`src/rtl/bc_uart_tx_if.sv`:
```
// Breadcrumb FIFO read port as seen by the UART transmitter.
// The master is the reader (it issues the pop strobe). The slave is the FIFO.
interface bc_uart_tx_if;
  logic        fifo_empty;
  logic [15:0] fifo_dout;
  logic        fifo_rd_en;

  modport master (input  fifo_empty, input  fifo_dout, output fifo_rd_en);
  modport slave  (output fifo_empty, output fifo_dout, input  fifo_rd_en);
endinterface

```
`src/rtl/bc_uart_tx.sv`:
```
// Breadcrumb UART transmitter.
// Pops one 16-bit word from the breadcrumb FIFO and sends it as a 4-byte
// 8N1 frame: SYNC, HI, LO, CHK, where CHK = SYNC ^ HI ^ LO.
// All outputs come straight from flops.
module bc_uart_tx #(
  parameter int          CLKS_PER_BIT = 868,
  parameter logic [7:0]  SYNC_BYTE    = 8'hA5
) (
  input  logic                clk,
  input  logic                rst,
  input  logic                enable,
  bc_uart_tx_if.master        fifo,
  output logic                tx,
  output logic                busy,
  output logic                frame_done,
  output logic [15:0]         frame_count
);

  localparam int             CW       = $clog2(CLKS_PER_BIT);
  localparam logic [CW-1:0]  CNT_LAST = CW'(CLKS_PER_BIT - 1);
  // Bit slot inside a byte: 0 = start, 1..8 = d0..d7, 9 = stop.
  localparam logic [3:0]     BIT_STOP = 4'd9;
  localparam logic [1:0]     BYTE_CHK = 2'd3;

  typedef enum logic [1:0] {
    IDLE  = 2'd0,
    POP   = 2'd1,
    LATCH = 2'd2,
    SEND  = 2'd3
  } state_t;

  state_t          state_q, state_d;
  logic [15:0]     word_q, word_d;
  logic [7:0]      chk_q, chk_d;
  logic [1:0]      byte_idx_q, byte_idx_d;
  logic [3:0]      bit_idx_q, bit_idx_d;
  logic [CW-1:0]   cnt_q, cnt_d;
  logic            tx_q, tx_d;
  logic            rd_en_q, rd_en_d;
  logic            busy_q, busy_d;
  logic            done_q, done_d;
  logic [15:0]     frame_count_q, frame_count_d;
  logic [7:0]      cur_byte;

  // Byte currently on the line, selected by byte index.
  always_comb begin
    cur_byte = SYNC_BYTE;
    unique case (byte_idx_q)
      2'd0:    cur_byte = SYNC_BYTE;
      2'd1:    cur_byte = word_q[15:8];
      2'd2:    cur_byte = word_q[7:0];
      default: cur_byte = chk_q;
    endcase
  end

  // Next-state and registered-output logic. tx_d is the level for the
  // next cycle, so a bit boundary loads the value of the following slot.
  always_comb begin
    state_d       = state_q;
    word_d        = word_q;
    chk_d         = chk_q;
    byte_idx_d    = byte_idx_q;
    bit_idx_d     = bit_idx_q;
    cnt_d         = cnt_q;
    tx_d          = tx_q;
    rd_en_d       = 1'b0;
    busy_d        = busy_q;
    done_d        = 1'b0;
    frame_count_d = frame_count_q;

    unique case (state_q)
      IDLE: begin
        tx_d   = 1'b1;
        busy_d = 1'b0;
        if (enable && !fifo.fifo_empty) begin
          state_d = POP;
          rd_en_d = 1'b1;
          busy_d  = 1'b1;
        end
      end
      POP: begin
        // FIFO presents the popped word during the next cycle.
        state_d = LATCH;
      end
      LATCH: begin
        word_d     = fifo.fifo_dout;
        chk_d      = SYNC_BYTE ^ fifo.fifo_dout[15:8] ^ fifo.fifo_dout[7:0];
        byte_idx_d = 2'd0;
        bit_idx_d  = 4'd0;
        cnt_d      = '0;
        tx_d       = 1'b0;
        state_d    = SEND;
      end
      SEND: begin
        if (cnt_q != CNT_LAST) begin
          cnt_d = cnt_q + 1'b1;
        end else begin
          cnt_d = '0;
          if (bit_idx_q == BIT_STOP) begin
            if (byte_idx_q == BYTE_CHK) begin
              state_d       = IDLE;
              done_d        = 1'b1;
              busy_d        = 1'b0;
              tx_d          = 1'b1;
              frame_count_d = frame_count_q + 16'd1;
            end else begin
              // Next start bit follows the stop bit with no gap.
              byte_idx_d = byte_idx_q + 2'd1;
              bit_idx_d  = 4'd0;
              tx_d       = 1'b0;
            end
          end else begin
            bit_idx_d = bit_idx_q + 4'd1;
            tx_d      = (bit_idx_q == 4'd8) ? 1'b1 : cur_byte[bit_idx_q[2:0]];
          end
        end
      end
      default: state_d = IDLE;
    endcase
  end

  // State and output registers. Reset aborts any frame in flight.
  always_ff @(posedge clk or posedge rst) begin
    if (rst) begin
      state_q       <= IDLE;
      word_q        <= '0;
      chk_q         <= '0;
      byte_idx_q    <= '0;
      bit_idx_q     <= '0;
      cnt_q         <= '0;
      tx_q          <= 1'b1;
      rd_en_q       <= 1'b0;
      busy_q        <= 1'b0;
      done_q        <= 1'b0;
      frame_count_q <= '0;
    end else begin
      state_q       <= state_d;
      word_q        <= word_d;
      chk_q         <= chk_d;
      byte_idx_q    <= byte_idx_d;
      bit_idx_q     <= bit_idx_d;
      cnt_q         <= cnt_d;
      tx_q          <= tx_d;
      rd_en_q       <= rd_en_d;
      busy_q        <= busy_d;
      done_q        <= done_d;
      frame_count_q <= frame_count_d;
    end
  end

  assign fifo.fifo_rd_en = rd_en_q;
  assign tx              = tx_q;
  assign busy            = busy_q;
  assign frame_done      = done_q;
  assign frame_count     = frame_count_q;

endmodule

```
`src/flat_wrapper.sv`:
```
// flat-port wrapper written by rule: the top's interface ports become plain ports
module bc_uart_tx_flat 
#(
  parameter int          CLKS_PER_BIT = 868,
  parameter logic [7:0]  SYNC_BYTE    = 8'hA5
)
  (clk, rst, enable, tx, busy, frame_done, frame_count, fifo_fifo_empty, fifo_fifo_dout, fifo_fifo_rd_en);
  bc_uart_tx_if fifo_i ();
  input  logic clk;
  input  logic rst;
  input  logic enable;
  output logic tx;
  output logic busy;
  output logic frame_done;
  output logic [15:0] frame_count;
  input wire logic [$bits(fifo_i.fifo_empty)-1:0] fifo_fifo_empty;
  input wire logic [$bits(fifo_i.fifo_dout)-1:0] fifo_fifo_dout;
  output wire logic [$bits(fifo_i.fifo_rd_en)-1:0] fifo_fifo_rd_en;
  assign fifo_i.fifo_empty = fifo_fifo_empty;
  assign fifo_i.fifo_dout = fifo_fifo_dout;
  assign fifo_fifo_rd_en = fifo_i.fifo_rd_en;
  bc_uart_tx #(.CLKS_PER_BIT(CLKS_PER_BIT), .SYNC_BYTE(SYNC_BYTE)) u_core (.clk(clk), .rst(rst), .enable(enable), .fifo(fifo_i), .tx(tx), .busy(busy), .frame_done(frame_done), .frame_count(frame_count));
endmodule
```
`config.mk`:
```
export PLATFORM = ihp-sg13g2
export DESIGN_NAME = bc_uart_tx_flat
export DESIGN_NICKNAME = d
export VERILOG_FILES = /design/src/rtl/bc_uart_tx_if.sv /design/src/rtl/bc_uart_tx.sv /design/src/flat_wrapper.sv
export SDC_FILE = /design/constraint.sdc
export NUM_CORES = 1
export LEC_CHECK = 0
export BUFFER_PORTS_ARGS = -buffer_cell sg13g2_buf_2
export CAP_MARGIN = 20
export CORE_MARGIN = 25
export CORE_UTILIZATION = 40
export DETAILED_ROUTE_END_ITERATION = 8
export PLACE_DENSITY = 0.56
export SETUP_SLACK_MARGIN = 0.05
export SLEW_MARGIN = 5
export SYNTH_ARGS = -nofsm -noshare
export SYNTH_HDL_FRONTEND = slang
export SYNTH_SLANG_ARGS = --single-unit
```
`constraint.sdc`:
```
create_clock -name clk -period 3.22 [get_ports clk]
set_input_delay 0.161 -clock clk [delete_from_list [all_inputs] [get_ports clk]]
set_output_delay 0.161 -clock clk [all_outputs]
set_load 0.005 [all_outputs]
```
==> flow_metrics.tcl, run 1 <==
set metrics [dict create \
    status "finished with violations" \
    violations "max-fanout violations" \
    clkTransAtPathRegs_ps 30 \
    crit_path_start_kind "flop" \
    vdd_drop_max_mv 3.41 \
    cts_tree "done" \
    fmax_mhz 660 \
    final_max_slew_viol_count 0 \
    grt_usage 0.0451 \
    seq_area_um2 3040 \
    synth_area_leaders "dfrbpq_1 55%, mux2_1 7.5%, o21ai_1 5.1%, xnor2_1 4.7%, nand2_1 3.3%" \
    relSlewSlack 0.871 \
    cp.arrival_ps 1730 \
    cp_max_fo 7 \
    ys.flop_type "dfrbpq_1" \
    cts_setup_buffers 0 \
    vias 2195 \
    power_per_cell_area_nw_per_um2 264 \
    drc_errors 0 \
    worst_hold_path_type "primary input to flop" \
    ys_warn_count 1 \
    dieArea_um2 28100 \
    synth_top_area_frac 0.549 \
    fin_skew_ps 11.7 \
    synth_nets 314 \
    syn_area_um2 5540 \
    hpwl_mm 6.87 \
    worst-endpoint-required_ps 3430 \
    wl_metal2_mm 4.61 \
    yosys_register_bits 62 \
    grt_pass1_vias 2349 \
    crit_path_end_kind "flop" \
    grt_overflow 0 \
    clk_latency_ps 330 \
    num_io_pins 40 \
    diodes 0 \
    max_cap_viol_count 0 \
    min_period_over_period 0.470 \
    drt_iter0_markers 122 \
    critPathKind "flop to flop" \
    vias_per_cell 6.03 \
    finalHoldViolations 0 \
    ys_seq_area_frac 0.549 \
    design.core.area_um2 13300 \
    cts_root_buffer "buf_4" \
    wirelength_mm 8.91 \
    grt_pass1_wl_mm 14.6 \
    routedWlPerCell_um 24.5 \
    metal3_length_mm 4.21 \
    cts_max_level 4 \
    initial_utilization 0.417 \
    rsz0062_at_grt "false" \
    drv_fanout 1 \
    ant_nets 0 \
    yosys.cell_count.top_type "dfrbpq_1" \
    die_h_um 168 \
    area.growth.synth_to_final_pct 14.6 \
    postLayoutCellArea_um2 6340 \
    finalSetupViolCount 0 \
    synth.largest_area_cell "dfrbpq_1" \
    grt_max_degree 17 \
    nFillCells 793 \
    grt_antenna_before_repair 0 \
    routed.top_layer "Metal4" \
    synth_cell_types 29 \
    dpl-instance-area_um2 5910 \
    fp.dieW_um 168 \
    tapCellCount 0 \
    multiInputGateArea_um2 2280 \
    clock_path_buffers 2 \
    synth_commonest_cells "62 x dfrbpq_1, 31 x o21ai_1, 25 x nand2_1" \
    layout.nets 384 \
    avgSynthCellArea_um2 18.8 \
    place.gp.congestion 0.502 \
    cts.sinks 62 \
    setup_tns_ps 0 \
    first_pass_iters 5 \
    layout-drive-gt1-share 0.168 \
    numCtsBuffers 17 \
    rows 30 \
    power.leakage_nw 465 \
    numPortBuffers 39 \
    netlist_instances 294 \
    min_period_ps 1510 \
    wl_metal4_um 92 \
    worstMarginPinSlew_ps 324 \
]
## layout by cell type, fill, tap and decap left out
cell and instances:
a21o_1 6, a21oi_1 8, a221oi_1 3, a22oi_1 9, and2_1 6, and3_1 2, and4_1 1, buf_1 23
buf_2 39, buf_4 1, buf_8 16, dfrbpq_1 62, dlygate4sd3_1 2, inv_1 16, mux2_1 23, nand2_1 25
nand2_2 1, nand2b_1 11, nand3_1 10, nand3b_1 2, nand4_1 9, nor2_1 15, nor2b_1 5, nor3_1 5
nor3_2 1, nor4_1 3, nor4_2 3, o21ai_1 31, or2_1 1, xnor2_1 18, xor2_1 7
## cell families after synthesis
group / after synthesis / synth area share
buffers and inverters: 27 / 0.0403
XOR/XNOR: 25 / 0.0656
multiplexers: 23 / 0.0754
AO/OA/AOI/OAI: 57 / 0.103
flip-flops: 62 / 0.549
AND/OR/NAND/NOR: 100 / 0.167
## state kept, by name (all words and copies together) (netlist names), 2 cells and up
register	count
u_core.word_q	16
u_core.chk_q	8
u_core.state_q	2
u_core.frame_count	16
u_core.bit_idx_q	4
u_core.cnt_q	10
u_core.byte_idx_q	2
## routing by layer
| layer | GRT usage | vias up |
|---|---|---|
| Metal4 | 0 | 0 |
| Metal2 | 0.107 | 960 |
| Metal3 | 0.0765 | 17 |
| Metal5 | 0 | - |
| Metal1 | - | 1218 |
## worst paths after layout
check | startpoint | endpoint | slack (ps) | cells past startpoint
min | fifo_fifo_dout[10] | u_core.word_q[10] | 30 | 2
min in group asynchronous | rst | u_core.frame_count[9] | 160 | 2
max | u_core.cnt_q[0] | u_core.frame_count[8] | 1710 | 6
max in group asynchronous | rst | u_core.chk_q[7] | 2300 | 5
min reg2reg | u_core.chk_q[1] | u_core.chk_q[1] | 280 | 2
max reg2reg | u_core.cnt_q[0] | u_core.frame_count[8] | 1710 | 6
## where the power goes
| part | total [mW] | switching (mW) | internal [mW] |
|---|---|---|---|
| clock network | 0.587 | 0.212 | 0.375 |
| logic | 0.0421 | 0.0205 | 0.0215 |
| registers | 1.05 | 0.00663 | 1.04 |
| total | 1.68 | 0.239 | 1.44 |
## cell type report
| class | instances | area share |
|---|---|---|
| Inverter | 14 | 0.0120 |
| Multi-Input combinational cell | 205 | 0.359 |
| Clock buffer | 17 | 0.0618 |
| Sequential cell | 62 | 0.479 |
| Clock inverter | 2 | 0.00172 |
| Timing Repair Buffer | 64 | 0.0872 |
## per-stage QoR
stage | power [mW] | setup WS, ps | instances | util | hold WS, ps
2_1_floorplan | 1.08 | 1760 | 294 | - | 260
3_3_place_gp | 1.10 | 1730 | 343 | 0.445 | 274
3_5_place_dp | 1.10 | 1690 | 343 | 0.445 | 277
4_1_cts | 1.69 | 1690 | 362 | 0.475 | 15.7
5_1_grt | 1.73 | 1510 | 364 | 0.478 | 0.0342
6_report | 1.68 | 1710 | 364 | 0.478 | 29.9
## worst max-delay path: stages, from the launching register on
cell and delay, ps:
dfrbpq_1 240, nand3b_1 190, nor4_2 300, and2_1 200
and3_1 210, nand4_1 150, xnor2_1 110
## timing repair
action / in CTS / in global routing
hold buffers: 0 / 2
gates resized for setup: 0 / 0
hold endpoints to repair: 0 / 2
Power figures use the tool's default switching activity.
==> run 2, diff against run 1 <==
Clock period 3.22 ns to 1.6 ns, I/O delays scaled along.
==> run 2 against run 1 <==
Net effect:
- via count up 6.4%
- clock skew decreased by 7.9 ps
- largest cell class unchanged
- clock-buffer cell count is the same
- global-route usage up 0.33 points
- the run still ends with max-fanout violations unresolved
==> flow_metrics.tcl, run 2 (synthesized netlist as in run 1, its figures left out) <==
set metrics [dict create \
    clk_latency_ps 330 \
    min_period_over_period 0.885 \
    path_cells "nand3b_1 > buf_4 > nor4_2 > nand4_1 > buf_2 > nor3_2 > nand4_1 > xnor2_1" \
    grt_max_degree 17 \
    layout-drive-gt1-share 0.162 \
    drt_iter0_markers 155 \
    violations "max-fanout violations" \
    layout_common_cells "61 x dfrbpq_1, 40 x buf_2, 34 x buf_1" \
    layout.cells.non_filler 394 \
    worstSetupStartpoint "u_core.cnt_q[1]" \
    finalSetupViolCount 0 \
    hold_ws_ps 68.9 \
    die_h_um 168 \
    seqPwrFrac 0.620 \
    post-place-ws_ps 47.0 \
    cp_max_fo 7 \
    worst-endpoint-required_ps 1810 \
    min_period_ps 1420 \
    grt_pass1_vias 2474 \
    hpwl_mm 7.07 \
    cts_max_level 4 \
    ant_nets 0 \
    status "finished with violations" \
    hp-start "enable" \
    clock_power_share 0.348 \
    cts.sinks 62 \
    rsz0062_at_grt "false" \
    max_cap_viol_count 0 \
    num_io_pins 40 \
    fin_skew_ps 3.82 \
    critical_path.most_common_cell "nand4_1" \
    fp.dieW_um 168 \
    vias 2335 \
    cts_root_buffer "buf_4" \
    p_comb_frac 0.033 \
    layout.nets 414 \
    vdd_drop_max_mv 8.23 \
    dpl-instance-area_um2 5970 \
    postLayoutCellArea_um2 6730 \
    fmax_mhz 706 \
    grt_overflow 0 \
    clock_path_buffers 2 \
    crit_path_end_kind "flop" \
    switching_power_mw 0.485 \
    routedWlPerCell_um 24.0 \
    rr_worst_depth 8 \
    grt_usage 0.0484 \
    worst_hold_path_type "primary input to flop" \
    crit_path_start_kind "flop" \
    initial_utilization 0.417 \
    drv_fanout 1 \
    critPathKind "flop to flop" \
    reg2reg_to "u_core.frame_count[15]" \
    first_pass_iters 4 \
    r2r-start "u_core.cnt_q[1]" \
    area.growth.synth_to_final_pct 21.5 \
    tapCellCount 0 \
    numPortBuffers 39 \
    layout_commonest_cell "dfrbpq_1" \
    place.gp.congestion 0.505 \
    worst_path_max_delay_cell "dfrbpq_1" \
    clkTransAtPathRegs_ps 30 \
    cp_top_family "simple AND/OR/NAND/NOR gates" \
    numCtsBuffers 17 \
    relSlewSlack 0.885 \
    grt_pass1_wl_mm 15.4 \
    cp_slowest_stage_delay_ps 240 \
    dieArea_um2 28100 \
    power.leakage_nw 453 \
    setup_tns_ps 0 \
    grt_antenna_before_repair 0 \
    wirelength_mm 9.46 \
    design.core.area_um2 13300 \
    cp.arrival_ps 1630 \
    cp-endpoint "u_core.frame_count[15]" \
    ff2ff_setup_slack_ps 180 \
    cts_tree "done" \
    drc_errors 0 \
    p_sw_frac 0.143 \
    worst-path-buf-inv 2 \
    diodes 0 \
    rows 30 \
    place_inst 351 \
    cp.depth 8 \
    final_max_slew_viol_count 0 \
    finalHoldViolations 0 \
    vias_per_cell 5.93 \
    power_per_cell_area_nw_per_um2 506 \
    p_int_mw 2.92 \
    worstMarginPinSlew_ps 288 \
    setup_slack_ps 183 \
]
## run 2: worst min-delay path by stage
stage | endpoint | slack (ps) | cells after the start
3_3_place_gp | u_core.frame_count[15] | 270 | 1
4_1_cts | u_core.state_q[0] | 50 | 4
3_5_place_dp | u_core.chk_q[4] | 280 | 2
2_1_floorplan | u_core.word_q[13] | 210 | 1
6_report | u_core.state_q[0] | 70 | 4
5_1_grt | u_core.state_q[0] | 80 | 4
## run 2: area by class of cell
| cell class | instances | area (um^2) |
|---|---|---|
| timing repair buffer | 94 | 934 |
| clock inverter | 2 | 10.9 |
| fill | 760 | 6550 |
| clock buffer | 17 | 392 |
| inverter | 14 | 76.2 |
| multi-input combinational | 205 | 2280 |
| sequential | 62 | 3040 |
## run 2: layer usage
layer   up-vias  routed length [um]  GRT usage
Metal5        -                   0          0
Metal2     1033                4850      0.112
Metal3       22                4490     0.0841
Metal4        0                 112          0
Metal1     1280                   -          -
## run 2: metrics by stage
stage	util	total power [mW]
after global placement	0.449	2.21
final	0.507	3.40
after detailed placement	0.449	2.21
after global routing	0.507	3.51
after floorplan	-	2.17
after CTS	0.503	3.44
## run 2: power by group through the flow
| stage | clock network (mW) | logic, mW | registers, mW |
|---|---|---|---|
| after detailed placement | 0 | 0.0853 | 2.13 |
| final | 1.18 | 0.112 | 2.11 |
| after global routing | 1.28 | 0.124 | 2.11 |
| after global placement | 0 | 0.0838 | 2.13 |
| after CTS | 1.22 | 0.113 | 2.11 |
| after floorplan | 0 | 0.0489 | 2.12 |
## run 2: worst register-to-register path, stage delays in order (launching register included)
cell and delay [ps]:
dfrbpq_1 240, nand3b_1 110, buf_4 100, nor4_2 170, nand4_1 140, buf_2 120, nor3_2 130, nand4_1 170
xnor2_1 120
## run 2: what timing repair did
action / 4_1_cts / 5_1_grt
setup endpoints to repair: 1 / 9
pin swaps: 1 / 4
resized for setup: 0 / 1
endpoints found under the hold margin: 26 / 0
hold buffers: 19 / 0
setup buffers: 0 / 5
==> run 3, diff against run 2 <==
Settings changed: ABC_AREA set to 1, CORE_UTILIZATION 40 to 25, PLACE_DENSITY 0.56 to 0.37.
==> run 3 against run 2 <==
Net effect:
- maximum frequency is 4.7% higher
- clock-buffer cell count is the same
- global-route usage is 1.0 points lower
- total power grew 25%
- synthesized area decreased by 0.20%
- synthesized cell count up 15%
- final cell count up 9.4%
- largest cell class unchanged
- flip-flop and latch count stayed put
- register-to-register slack better by 60 ps
- clock skew increased by 2.3 ps
- via count increased by 2.4%
- the run still ends with max-fanout violations unresolved
==> flow_metrics.tcl, run 3 <==
set metrics [dict create \
    status "finished with violations" \
    violations "max-fanout violations" \
    wirelength_mm 10.6 \
    cp_max_fo 8 \
    layout.nets 451 \
    cts_tree "done" \
    r2r-start "u_core.byte_idx_q[1]" \
    grt_pass1_vias 2656 \
    tapCellCount 0 \
    ys_warn_count 1 \
    synth_area_leaders "dfrbpq_1 55%, nand2_1 8.0%, o21ai_1 5.1%, nand3_1 4.1%, nor2_1 3.7%" \
    grt_overflow 0 \
    fmax_mhz 739 \
    syn_area_um2 5520 \
    design.core.area_um2 21200 \
    layout_common_cells "62 x dfrbpq_1, 61 x nand2_1, 41 x buf_2" \
    rr_worst_depth 8 \
    first_pass_iters 4 \
    die_h_um 199 \
    use_metal2 0.0885 \
    cp.arrival_ps 1520 \
    top_usage_layer "Metal2" \
    yosys.cell_count.top_type "dfrbpq_1" \
    nFillCells 1395 \
    diodes 0 \
    fin_skew_ps 6.17 \
    avgSynthCellArea_um2 16.3 \
    netlist_instances 339 \
    power.leakage_nw 932 \
    numPortBuffers 39 \
    use_metal3 0.0656 \
    crit_path_start_kind "flop" \
    area.growth.synth_to_final_pct 27.0 \
    cts_max_level 4 \
    place.gp.congestion 0.491 \
    clkTransAtPathRegs_ps 30 \
    vias 2392 \
    drt_iter0_markers 73 \
    synth_top_area_frac 0.550 \
    min_period_ps 1350 \
    min_period_over_period 0.846 \
    layout_commonest_cell "dfrbpq_1" \
    synth_commonest_cells "62 x dfrbpq_1, 61 x nand2_1, 33 x inv_1" \
    rsz0062_at_grt "false" \
    finalSetupViolCount 0 \
    routedWlPerCell_um 24.7 \
    vias_per_cell 5.55 \
    clock_path_buffers 2 \
    synth_nets 359 \
    worstMarginPinSlew_ps 234 \
    worst-endpoint-required_ps 1760 \
    reg2reg_to "u_core.frame_count[15]" \
    hold_path_end "u_core.chk_q[3]" \
    layout-drive-gt1-share 0.176 \
    ant_nets 0 \
    crit_path_end_kind "flop" \
    grt_antenna_before_repair 0 \
    cts-resized-gates 0 \
    vdd_drop_max_mv 9.00 \
    fp.dieW_um 199 \
    synth_cell_types 27 \
    ys_seq_area_frac 0.550 \
    initial_utilization 0.260 \
    yosys_register_bits 62 \
    grt_pass1_wl_mm 16.9 \
    post-route-util 0.330 \
    worstHoldPathCells 3 \
    critPathKind "flop to flop" \
    dieArea_um2 39500 \
    cts.sinks 62 \
    drv_fanout 1 \
    hold_ws_ps 27.9 \
    relSlewSlack 0.907 \
    synth.largest_area_cell "dfrbpq_1" \
    grt.metal4_usage 0 \
    clk_latency_ps 290 \
    power_per_cell_area_nw_per_um2 608 \
    numCtsBuffers 17 \
    setup_tns_ps 0 \
    drc_errors 0 \
    num_io_pins 40 \
    ys.flop_type "dfrbpq_1" \
    finalHoldViolations 0 \
    worst_hold_path_type "primary input to flop" \
    hpwl_mm 8.26 \
    hp-start "fifo_fifo_dout[3]" \
    ff2ff_setup_slack_ps 250 \
    grt_max_degree 17 \
    final_max_slew_viol_count 0 \
    cts_root_buffer "buf_8" \
    grt_usage 0.0380 \
    rows 38 \
    max_cap_viol_count 0 \
]
run 3: cell types whose count changed after synthesis, moves of 6 or more:
cell,change
nand3_1,+15
xnor2_1,-7
nand2_1,+36
mux2_1,-13
inv_1,+19
a22oi_1,-6
nand2b_1,-8
a21oi_1,+9
nor2_1,+13
nor2b_1,+6
run 3: worst max-delay path by stage:
stage                          start                     end  slack [ps]  cells past startpoint
2_1_floorplan                    rst     u_core.bit_idx_q[0]         220                      1
3_3_place_gp   u_core.frame_count[0]  u_core.frame_count[15]         270                      6
3_5_place_dp    u_core.byte_idx_q[1]  u_core.frame_count[15]         230                      8
4_1_cts         u_core.byte_idx_q[1]  u_core.frame_count[15]         220                      8
5_1_grt         u_core.byte_idx_q[1]  u_core.frame_count[15]         120                      8
6_report        u_core.byte_idx_q[1]  u_core.frame_count[15]         250                      8
run 3: repair_timing:
item,CTS,global route
hold buffers,15,0
setup buffers,0,0
endpoints found under the hold margin,18,0
run 3: where the power goes:
part	internal [mW]	switching, mW
registers	2.09	0.0132
logic	0.0556	0.0440
clock network	1.50	0.562
run 3: area by class of cell:
| class | count | area (um^2) | share of cell area |
|---|---|---|---|
| Clock inverter | 2 | 10.9 | 0.00155 |
| Sequential cell | 62 | 3040 | 0.433 |
| Timing Repair Buffer | 79 | 791 | 0.113 |
| Multi-Input combinational cell | 232 | 2200 | 0.313 |
| Clock buffer | 17 | 749 | 0.107 |
| Inverter | 39 | 230 | 0.0329 |
run 3: worst max-delay path, cell delays in order (launching register included):
cell	delay, ps
dfrbpq_1	260
nand2_2	140
inv_4	50
nand2_2	60
nor2_2	90
nand2_2	130
nor3_2	180
nand4_1	180
xnor2_1	130
run 3: per-layer routing:
layer | part of all wire | wire (um) | up-vias
Metal1 | - | - | 1336
Metal2 | 0.54 | 5750 | 1038
Metal3 | 0.45 | 4800 | 18
Metal4 | 0.0077 | 82 | 0
Metal5 | 0 | 0 | -
run 3: logic make-up (layout without fill, tap and decap cells):
family,Yosys count,after routing,synth area share
flip-flops,62,62,0.550
AND/OR/NAND/NOR,149,149,0.223
AO/OA/AOI/OAI,54,54,0.0916
buffers and inverters,45,137,0.0529
multiplexers,10,10,0.0328
XOR/XNOR,19,19,0.0499
run 3: through the flow:
| stage | setup WS (ps) | instance area, um^2 | power [mW] | cells |
|---|---|---|---|---|
| 2_1_floorplan | 225 | 5520 | 2.16 | 339 |
| 3_3_place_gp | 266 | 6010 | 2.20 | 397 |
| 3_5_place_dp | 232 | 6010 | 2.20 | 397 |
| 4_1_cts | 223 | 7010 | 4.31 | 431 |
| 5_1_grt | 119 | 7010 | 4.39 | 431 |
| 6_report | 247 | 7010 | 4.26 | 431 |
